--- config.mk ---
export PLATFORM = asap7
export DESIGN_NAME = rgb_led_pwm_ctrl
export DESIGN_NICKNAME = d
export VERILOG_FILES = /design/src/rtl/rgb_led_pkg.sv /design/src/rtl/rgb_led_timebase.sv /design/src/rtl/rgb_led_pwm_ctrl.sv
export SDC_FILE = /design/constraint.sdc
export NUM_CORES = 2
export LEC_CHECK = 0
export BUFFER_PORTS_ARGS = -buffer_cell BUFx3_ASAP7_75t_R
export CELL_PAD_IN_SITES_DETAIL_PLACEMENT = 2
export CELL_PAD_IN_SITES_GLOBAL_PLACEMENT = 2
export CORE_MARGIN = 1
export CORE_UTILIZATION = 47
export CORNER = TC
export DETAILED_ROUTE_END_ITERATION = 7
export PLACE_DENSITY = 0.95
export SYNTH_ARGS = -nofsm -noshare
export SYNTH_HDL_FRONTEND = slang
export SYNTH_SLANG_ARGS = --single-unit
export TNS_END_PERCENT = 5
--- constraint.sdc ---
# times in ps, capacitances in fF
create_clock -name ck -period 1500 [get_ports ck]
set_clock_uncertainty 20 [all_clocks]
set_input_delay 150 -clock ck [delete_from_list [all_inputs] [get_ports ck]]
set_output_delay 150 -clock ck [all_outputs]
set_load 3 [all_outputs]
--- src/rtl/rgb_led_pkg.sv ---
// Shared encodings for the RGB LED PWM controller: per-LED modes and register offsets.
// Latency: n/a (constants and a pure helper function only).
// Backpressure: n/a.
package rgb_led_pkg;

    // Per-LED operating modes, taken from wr_data[1:0] on a mode-register write
    localparam logic [1:0] MODE_OFF     = 2'd0;
    localparam logic [1:0] MODE_STATIC  = 2'd1;
    localparam logic [1:0] MODE_BLINK   = 2'd2;
    localparam logic [1:0] MODE_BREATHE = 2'd3;

    // Register offsets within one LED's 4-entry address window
    localparam logic [1:0] REG_R    = 2'd0;
    localparam logic [1:0] REG_G    = 2'd1;
    localparam logic [1:0] REG_B    = 2'd2;
    localparam logic [1:0] REG_MODE = 2'd3;

    // Duty channel index (0=R, 1=G, 2=B) to its register offset
    function automatic logic [1:0] chan_reg(input int chan);
        logic [1:0] r;
        r = REG_B;
        if (chan == 0) r = REG_R;
        else if (chan == 1) r = REG_G;
        return r;
    endfunction

endpackage

--- src/rtl/rgb_led_timebase.sv ---
// Shared timebase: prescaler, PWM counter, period strobe, blink phase and breathe level.
// Latency: period_stb is decoded combinationally from the counters; all state steps on ck.
// Backpressure: none, free-running from reset release.
module rgb_led_timebase #(
    parameter int PWM_BITS      = 8,
    parameter int PRESCALE      = 98,
    parameter int BLINK_PERIODS = 250
) (
    input  logic                ck,
    input  logic                rst_n,
    output logic [PWM_BITS-1:0] pwm_cnt,
    output logic                period_stb,
    output logic                blink_on,
    output logic [PWM_BITS-1:0] level
);

    localparam int PS_W = (PRESCALE > 1) ? $clog2(PRESCALE) : 1;
    localparam int BL_W = (BLINK_PERIODS > 1) ? $clog2(BLINK_PERIODS) : 1;
    localparam logic [PS_W-1:0]     PS_LAST  = PS_W'(PRESCALE - 1);
    localparam logic [BL_W-1:0]     BL_LAST  = BL_W'(BLINK_PERIODS - 1);
    localparam logic [PWM_BITS-1:0] PWM_MAX  = {PWM_BITS{1'b1}};

    logic [PS_W-1:0]     presc_q, presc_d;
    logic [PWM_BITS-1:0] pwm_cnt_q, pwm_cnt_d;
    logic [BL_W-1:0]     blink_cnt_q, blink_cnt_d;
    logic                blink_on_q, blink_on_d;
    logic [PWM_BITS-1:0] level_q, level_d;
    logic                dir_up_q, dir_up_d;
    logic                step;
    logic                stb;

    // Next-state for prescaler, PWM counter, blink phase and breathe ramp
    always_comb begin
        step        = (presc_q == PS_LAST);
        presc_d     = step ? '0 : presc_q + PS_W'(1);
        pwm_cnt_d   = step ? pwm_cnt_q + PWM_BITS'(1) : pwm_cnt_q;
        stb         = step && (pwm_cnt_q == PWM_MAX);
        blink_cnt_d = blink_cnt_q;
        blink_on_d  = blink_on_q;
        level_d     = level_q;
        dir_up_d    = dir_up_q;
        if (stb) begin
            if (blink_cnt_q == BL_LAST) begin
                blink_cnt_d = '0;
                blink_on_d  = ~blink_on_q;
            end else begin
                blink_cnt_d = blink_cnt_q + BL_W'(1);
            end
            // Turning around at an endpoint steps away immediately, so each
            // endpoint level is seen for exactly one period
            if (dir_up_q) begin
                if (level_q == PWM_MAX) begin
                    dir_up_d = 1'b0;
                    level_d  = level_q - PWM_BITS'(1);
                end else begin
                    level_d  = level_q + PWM_BITS'(1);
                end
            end else begin
                if (level_q == '0) begin
                    dir_up_d = 1'b1;
                    level_d  = level_q + PWM_BITS'(1);
                end else begin
                    level_d  = level_q - PWM_BITS'(1);
                end
            end
        end
    end

    // Timebase state registers
    always_ff @(posedge ck or negedge rst_n) begin
        if (!rst_n) begin
            presc_q     <= '0;
            pwm_cnt_q   <= '0;
            blink_cnt_q <= '0;
            blink_on_q  <= 1'b1;
            level_q     <= '0;
            dir_up_q    <= 1'b1;
        end else begin
            presc_q     <= presc_d;
            pwm_cnt_q   <= pwm_cnt_d;
            blink_cnt_q <= blink_cnt_d;
            blink_on_q  <= blink_on_d;
            level_q     <= level_d;
            dir_up_q    <= dir_up_d;
        end
    end

    assign pwm_cnt    = pwm_cnt_q;
    assign period_stb = stb;
    assign blink_on   = blink_on_q;
    assign level      = level_q;

endmodule

--- src/rtl/rgb_led_pwm_ctrl.sv ---
// Multi-LED RGB PWM driver with shadowed duty/mode registers and blink/breathe effects.
// Latency: led_rgb is registered one ck after the pwm_cnt compare; writes go live at period end.
// Backpressure: none, one register write accepted every cycle.
module rgb_led_pwm_ctrl
    import rgb_led_pkg::*;
#(
    parameter int NUM_LEDS      = 4,
    parameter int PWM_BITS      = 8,
    parameter int PRESCALE      = 98,
    parameter int BLINK_PERIODS = 250,
    parameter int ACTIVE_LOW    = 0
) (
    input  logic                  ck,
    input  logic                  rst_n,
    input  logic                  wr_en,
    input  logic [4:0]            wr_addr,
    input  logic [PWM_BITS-1:0]   wr_data,
    output logic [3*NUM_LEDS-1:0] led_rgb,
    output logic                  period_stb
);

    localparam int   NUM_CH = 3 * NUM_LEDS;
    localparam int   PW2    = 2 * PWM_BITS;
    localparam logic INACT  = (ACTIVE_LOW != 0);

    logic [PWM_BITS-1:0] pwm_cnt;
    logic                stb;
    logic                blink_on;
    logic [PWM_BITS-1:0] level;

    // Duty registers are flattened as index led*3 + chan (chan 0=R, 1=G, 2=B)
    logic [PWM_BITS-1:0] sh_duty_q  [NUM_CH];
    logic [PWM_BITS-1:0] sh_duty_d  [NUM_CH];
    logic [PWM_BITS-1:0] act_duty_q [NUM_CH];
    logic [PWM_BITS-1:0] act_duty_d [NUM_CH];
    logic [1:0]          sh_mode_q  [NUM_LEDS];
    logic [1:0]          sh_mode_d  [NUM_LEDS];
    logic [1:0]          act_mode_q [NUM_LEDS];
    logic [1:0]          act_mode_d [NUM_LEDS];

    logic [PW2-1:0]      prod       [NUM_CH];
    logic [PWM_BITS-1:0] eff_duty   [NUM_CH];
    logic [NUM_CH-1:0]   led_rgb_q, led_rgb_d;

    logic                wr_hit;
    logic [2:0]          wr_led;
    logic [1:0]          wr_reg;

    rgb_led_timebase #(
        .PWM_BITS      (PWM_BITS),
        .PRESCALE      (PRESCALE),
        .BLINK_PERIODS (BLINK_PERIODS)
    ) u_timebase (
        .ck         (ck),
        .rst_n      (rst_n),
        .pwm_cnt    (pwm_cnt),
        .period_stb (stb),
        .blink_on   (blink_on),
        .level      (level)
    );

    // Register writes into shadows; shadows (including a same-cycle write) go live on period_stb
    always_comb begin
        wr_hit = wr_en && (32'(wr_addr) < 32'(4 * NUM_LEDS));
        wr_led = wr_addr[4:2];
        wr_reg = wr_addr[1:0];
        for (int l = 0; l < NUM_LEDS; l++) begin
            for (int c = 0; c < 3; c++) begin
                sh_duty_d[l*3+c] = sh_duty_q[l*3+c];
                if (wr_hit && (wr_led == 3'(l)) && (wr_reg == chan_reg(c))) begin
                    sh_duty_d[l*3+c] = wr_data;
                end
                act_duty_d[l*3+c] = stb ? sh_duty_d[l*3+c] : act_duty_q[l*3+c];
            end
            sh_mode_d[l] = sh_mode_q[l];
            if (wr_hit && (wr_led == 3'(l)) && (wr_reg == REG_MODE)) begin
                sh_mode_d[l] = wr_data[1:0];
            end
            act_mode_d[l] = stb ? sh_mode_d[l] : act_mode_q[l];
        end
    end

    // Effective duty per channel from mode, then the PWM compare feeding the output flops
    always_comb begin
        for (int l = 0; l < NUM_LEDS; l++) begin
            for (int c = 0; c < 3; c++) begin
                // Full-width product; only the shifted result is truncated
                prod[l*3+c]     = PW2'(act_duty_q[l*3+c]) * PW2'(level);
                eff_duty[l*3+c] = '0;
                case (act_mode_q[l])
                    MODE_STATIC:  eff_duty[l*3+c] = act_duty_q[l*3+c];
                    MODE_BLINK:   eff_duty[l*3+c] = blink_on ? act_duty_q[l*3+c] : '0;
                    MODE_BREATHE: eff_duty[l*3+c] = prod[l*3+c][PW2-1:PWM_BITS];
                    default:      eff_duty[l*3+c] = '0;
                endcase
                led_rgb_d[l*3+2-c] = (pwm_cnt < eff_duty[l*3+c]) ? ~INACT : INACT;
            end
        end
    end

    // Shadow/active register file and registered LED outputs
    always_ff @(posedge ck or negedge rst_n) begin
        if (!rst_n) begin
            for (int i = 0; i < NUM_CH; i++) begin
                sh_duty_q[i]  <= '0;
                act_duty_q[i] <= '0;
            end
            for (int l = 0; l < NUM_LEDS; l++) begin
                sh_mode_q[l]  <= MODE_OFF;
                act_mode_q[l] <= MODE_OFF;
            end
            led_rgb_q <= {NUM_CH{INACT}};
        end else begin
            for (int i = 0; i < NUM_CH; i++) begin
                sh_duty_q[i]  <= sh_duty_d[i];
                act_duty_q[i] <= act_duty_d[i];
            end
            for (int l = 0; l < NUM_LEDS; l++) begin
                sh_mode_q[l]  <= sh_mode_d[l];
                act_mode_q[l] <= act_mode_d[l];
            end
            led_rgb_q <= led_rgb_d;
        end
    end

    assign led_rgb    = led_rgb_q;
    assign period_stb = stb;

endmodule

# After elaboration in Yosys (flattened, before gate mapping)
# Cells that the tools add are included.
dict set report totals {
  word_cells 178
  reg_bits 253
  output_inout_bits 13
  in_bits 16
}
dict set report op_classes {
  muxes 60
  order_cmp 13
  addsub 5
  bitwise_logic 1
  n_mul 12
  n_eq_ne 22
  n_reduce_logical 26
}
# op n
set op_table {}
lappend op_table {{$pmux 8 s3} 12}
lappend op_table {{$mux 8} 28}
lappend op_table {{$mul 8x8->16} 12}
lappend op_table {{$lt 8x8->1} 12}
lappend op_table {{$add 8x1->8 const B} 3}
lappend op_table {{$eq 8x8->1 const B} 3}
lappend op_table {{$logic_and 1x1->1} 22}
lappend op_table {{$eq 2x2->1 const B} 10}
lappend op_table {{$mux 1} 15}
lappend op_table {{$eq 2x1->1 const B} 5}
lappend op_table {{$logic_not 8->1} 1}
lappend op_table {{$mux 2} 4}
lappend op_table {{$sub 8x1->8 const B} 1}
lappend op_table {{$add 7x1->7 const B} 1}
lappend op_table {{$eq 7x7->1 const B} 1}
lappend op_table {{$mux 7} 1}
lappend op_table {{$eq 3x2->1 const B} 2}
lappend op_table {{$lt 5x5->1 const B} 1}
lappend op_table {{$eq 3x1->1 const B} 1}
lappend op_table {{$logic_not 3->1} 1}
lappend op_table {{$logic_not 2->1} 1}
lappend op_table {{$reduce_and 2->1} 1}
lappend op_table {{$not 1->1} 1}

# Depth between registers and ports, before layout
dict set report logic_depth {
  ltp_word 5
  mapped_depth 29
  mapped_depth_nobuf 22
}

# By module
# A second synthesis with hierarchy kept.
dict set report hier_totals {
  cells_unflattened 4285
  area_unflattened_um2 521.395
}
# module instances area_per_inst_um2 cells_each seq_area_each_um2
set modules_own_cells {}
lappend modules_own_cells {rgb_led_pwm_ctrl 1 493.985 4099 83.398}
lappend modules_own_cells {rgb_led_timebase 1 27.410 186 12.510}

# Least setup slack after synthesis
# Ideal clock, no wire load.
dict set report synth_timing {
  path_kind {register to register}
  start {reg u_timebase.level_q[7], in the netlist u_timebase.level[7]}
  end {reg led_rgb_q[3], in the netlist led_rgb[3]}
  n_path_buf 7
  stages_incl_launch_ff 28
  arrival_time_ps 1030.7
  setup_time_ps 8.7
  slack_ps 440.7
  synth_period_minus_slack_ps 1059.3
  required_time_ps 1471.3
  cell_sequence {DFFASRHQNx1 BUFx2 BUFx2 BUFx2 BUFx2 BUFx2 BUFx2 BUFx2 NOR2x1 FAx1 INVx1 FAx1 INVx1 FAx1 INVx1 FAx1 XOR2x2 OA211x2 OR4x1 OR4x1 AO32x1 MAJx2 MAJx2 MAJx2 MAJx2 MAJx2 OA22x2 MAJx2}
}
dict set report synth_between {
  elab_chain_cells 4
}
# item line_no
set synth_lines {}
lappend synth_lines {{start, declared} rgb_led_timebase.sv:27} ;# logic [PWM_BITS-1:0] level_q, level_d;
lappend synth_lines {{start signal, assigned} rgb_led_timebase.sv:83} ;# level_q <= level_d;
lappend synth_lines {{$mul 8x8->16} rgb_led_pwm_ctrl.sv:88} ;# prod[l*3+c] = PW2'(act_duty_q[l*3+c]) * PW2'(level);
lappend synth_lines {{$pmux 8 s3} rgb_led_pwm_ctrl.sv:90} ;# case (act_mode_q[l])
lappend synth_lines {{$lt 8x8->1} rgb_led_pwm_ctrl.sv:96} ;# led_rgb_d[l*3+2-c] = (pwm_cnt < eff_duty[l*3+c]) ? ~INACT : INACT;
lappend synth_lines {{$mux 1} rgb_led_pwm_ctrl.sv:96}
lappend synth_lines {{named net led_rgb_d[3]} rgb_led_pwm_ctrl.sv:43} ;# logic [NUM_CH-1:0] led_rgb_q, led_rgb_d;
lappend synth_lines {{end signal, assigned} rgb_led_pwm_ctrl.sv:112} ;# led_rgb_q <= {NUM_CH{INACT}};
lappend synth_lines {{end signal, assigned} rgb_led_pwm_ctrl.sv:122} ;# led_rgb_q <= led_rgb_d;
lappend synth_lines {{end, declared} rgb_led_pwm_ctrl.sv:43}
# The timed path passes the listed nets, and every way through them passes these cells.
# A chain may end at the register's enable or synchronous reset.

# Final worst setup path
dict set report layout_timing {
  start {reg u_timebase.level_q[4], in the netlist u_timebase.level[4]}
  end {reg led_rgb_q[1], in the netlist led_rgb[1]}
}
# Same word-level chain as after synthesis.

==> impl_metrics.ini <==
[status]
status = finished, final reports clean

[clocking]
clk_latency_ps = 91
cts_hold_buffers = 0
cts_tree = built
cts_root_buf = BUFx8
h-tree-depth = 1
cts-resized-gates = 0
cts_made_buffers = 17
path_clk_slew_ps = 20
cts_setup_buffers = 0
clockBufferDepth = 3
cts_sinks = 253

[floorplanning]
die_area_um2 = 1246
io_pins = 29
placement_rows = 123
die_x_um = 35.30
floorplan.initialDensity_pct = 47.19
die_height_um = 35.30
core_area_um2 = 1105

[power]
power.leakage_nw = 489.4
powerDensity_nw_per_um2 = 741.3
power.internal_mw = 0.2691
vdd_ir_drop_max_mv = 0.6903
combPwrFrac_pct = 13.4
clkPwrFrac_pct = 43.9
sw_frac_of_total_pct = 31.72
p_sw_mw = 0.1253
seq_power_share_pct = 42.8

[synth]
ys_seq_area_share_pct = 18.40
synth.most_common_cell = NOR2x1
synth_seq_cells = 253
ys_top_cells_by_count = NOR2x1, INVx1, FAx1, XNOR2x2, BUFx2
async_flop_share_pct = 100.0
synth.top_cell.area_share_pct = 18.40
synth_top_flop_cell = DFFASRHQNx1
syn_area_um2 = 521.3
yosys_warnings = 1
synth_top_cell_by_area = DFFASRHQNx1
synthTopCellsByArea = DFFASRHQNx1, FAx1, NOR2x1
syn_avg_cell_area_um2 = 0.1206
netlist_instances = 4323
synth_cell_type_count = 48

[placed_design]
io_buffers = 28
place.gp.congestion = 0.5567
dp_hpwl_um = 9613
dp.cells = 4641

[detailed_routing]
dr.pass1.iters = 4
route.detailed.drc = 0
viasPerCell = 8.208
postRouteAntennaNets = 0
vias = 38340
wl_per_cell_um = 3.217
wl_um = 15030
drt_iter0_markers = 943

[sta]
fin_crit_sh_pct = 69.81
tns_ps = 0
timing.fmax_mhz = 954.9
slew_violations = 0
hold_viol_final = 0
tightest_slew_ps = 293.5
setup_viol = 0
holdWs_ps = 35.40
rsz0062_at_grt = false
slew_headroom_pct = 8.278
fin_crit_ps = 1047

[setup_path]
reg2reg_depth = 23
crit_cells = 23
crit_arrival_ps = 1094
cp-end-kind = flop
cp.required_ps = 1546
critPathMaxFanout = 42
path_delay_family = adder cells
rr_endpoint = led_rgb[1]$_DFF_PN0_
crit_chain = BUFx3, BUFx3, NOR2x1, FAx1, INVx1, FAx1, INVx1, FAx1, INVx1, FAx1, OA221x2, AO22x1, AO221x1, AO22x1, OAI21x1, MAJx2, AO32x1, OA21x2, AND3x1, XNOR2x2, OAI22x1, MAJx2, MAJx2
startpoint_type = flop
timing.critical_path.from = u_timebase.level[4]$_DFFE_PN0P_
cp_common_cell = FAx1
r2r-start = u_timebase.level[4]$_DFFE_PN0P_
critPathCapture = led_rgb[1]$_DFF_PN0_
worstSetupPathType = flop to flop
slowest_delay_ps = 94
slowest_stage = BUFx3
ff2ff_setup_slack_ps = 453
cp_num_buf_inv = 5

[cells_and_area]
fin_nets = 4742
syn_to_final_growth_pct = 2.170
finalNonFillerCells = 4671
antenna_cells = 0
drive_gt1_share_pct = 26.98

[global_route]
top_usage_layer = M3
grt_use_m2_pct = 30.42
gr-usage-m4_pct = 1.945
grt_pass1_wl_um = 22460
grt_remaining_overflow = 0
first_global_vias = 38030
grtUsageTotal_pct = 14.39
grt_max_degree = 101
grtUsagem3_pct = 33.97

[worst_hold_path]
hold_path_class = input port to asynchronous set/reset pin

[run]
max_cap_viol_count = 0
[state kept, by name (all words and copies together) (netlist names)]
name / flops
sh_mode_q: 8
u_timebase.dir_up_q: 1
u_timebase.blink_cnt_q: 8
u_timebase.blink_on: 1
sh_duty_q: 96
u_timebase.presc_q: 7
act_duty_q: 96
u_timebase.pwm_cnt: 8
led_rgb: 12
u_timebase.level: 8
act_mode_q: 8
[worst register-to-register path: stages (launching register included)]
cell and delay, ps:
DFFASRHQNx1 62, BUFx3 84, BUFx3 115, NOR2x1 50, FAx1 55, INVx1 21
FAx1 46, INVx1 22, FAx1 44, INVx1 21, FAx1 85, OA221x2 50
AO22x1 31, AO221x1 36, AO22x1 32, OAI21x1 16, MAJx2 35, AO32x1 35
OA21x2 28, AND3x1 29, XNOR2x2 38, OAI22x1 16, MAJx2 30, MAJx2 24
[through the flow]
stage	utilization (%)	total power, mW	area [um2]	setup slack, ps
2_1_floorplan	-	0.2102	532.3	440.7
3_3_place_gp	47.51	0.2194	524.9	507.6
3_5_place_dp	47.51	0.2217	524.9	478.8
4_1_cts	48.18	0.3926	532.2	469.9
5_1_grt	48.22	0.4025	532.6	421.0
6_report	48.22	0.3948	532.6	452.8
[cell usage in the layout, fill, tap and decap left out, drive strengths merged, types with 31 or more instances in the layout]
| cell | instances |
|---|---|
| OR2 | 147 |
| AND2 | 108 |
| TIEHI | 253 |
| NOR2 | 813 |
| FA | 373 |
| OAI22 | 59 |
| OA211 | 37 |
| INV | 639 |
| OR4 | 72 |
| XNOR2 | 310 |
| XOR2 | 91 |
| MAJ | 167 |
| OR3 | 149 |
| DFFASRHQN | 253 |
| OA21 | 181 |
| AO221 | 31 |
| BUF | 76 |
| NAND2 | 157 |
| AO21 | 200 |
| OAI21 | 37 |
| AND3 | 49 |
[cells by family after synthesis]
| logic type | Yosys count | synth area share, % |
|---|---|---|
| compound gates | 668 | 14.75 |
| xor+xnor | 401 | 12.35 |
| fa+ha+maj | 540 | 18.81 |
| buf+inv | 930 | 9.562 |
| flops | 253 | 18.40 |
| other cells | 1 | 0.008390 |
| simple gates | 1530 | 26.12 |
[cell type report]
cell class	instances	area, um2
timing repair buffer	55	6.065
sequential	253	95.91
fill	7129	572.1
multi-input combinational	3139	375.5
clock inverter	8	1.545
tie	253	11.07
inverter	634	27.77
tap	308	8.981
clock buffer	21	5.774
[how the worst min path moves through the flow]
stage | slack, ps | start | to | cells past startpoint
6_report | 35 | rst_n | led_rgb[5]$_DFF_PN0_ | 1
5_1_grt | 35 | rst_n | led_rgb[5]$_DFF_PN0_ | 1
4_1_cts | 43 | u_timebase.presc_q[0]$_DFF_PN0_ | u_timebase.presc_q[0]$_DFF_PN0_ | 0
3_5_place_dp | 40 | u_timebase.presc_q[0]$_DFF_PN0_ | u_timebase.presc_q[0]$_DFF_PN0_ | 0
3_3_place_gp | 40 | u_timebase.presc_q[0]$_DFF_PN0_ | u_timebase.presc_q[0]$_DFF_PN0_ | 0
2_1_floorplan | 37 | u_timebase.presc_q[0]$_DFF_PN0_ | u_timebase.presc_q[0]$_DFF_PN0_ | 0
[power by group through the flow]
stage	Clock [mW]	Sequential (mW)	Combinational, mW
after global placement	0	0.172	0.0478
after CTS	0.173	0.169	0.0507
final	0.173	0.169	0.0529
after detailed placement	0	0.172	0.0494
after global routing	0.178	0.169	0.0546
after floorplan	0	0.171	0.0389
[routing by layer]
layer | wire length [um] | part of all wire (%) | up-vias
M5 | 427 | 2.8 | 8
M6 | 1 | 0.0067 | 6
M3 | 8340 | 56 | 2546
M1 | - | - | 12660
M2 | 4828 | 32 | 22820
M4 | 1411 | 9.4 | 298
M7 | 15 | 0.10 | -
Note: power is estimated with default switching activity, not from simulation.
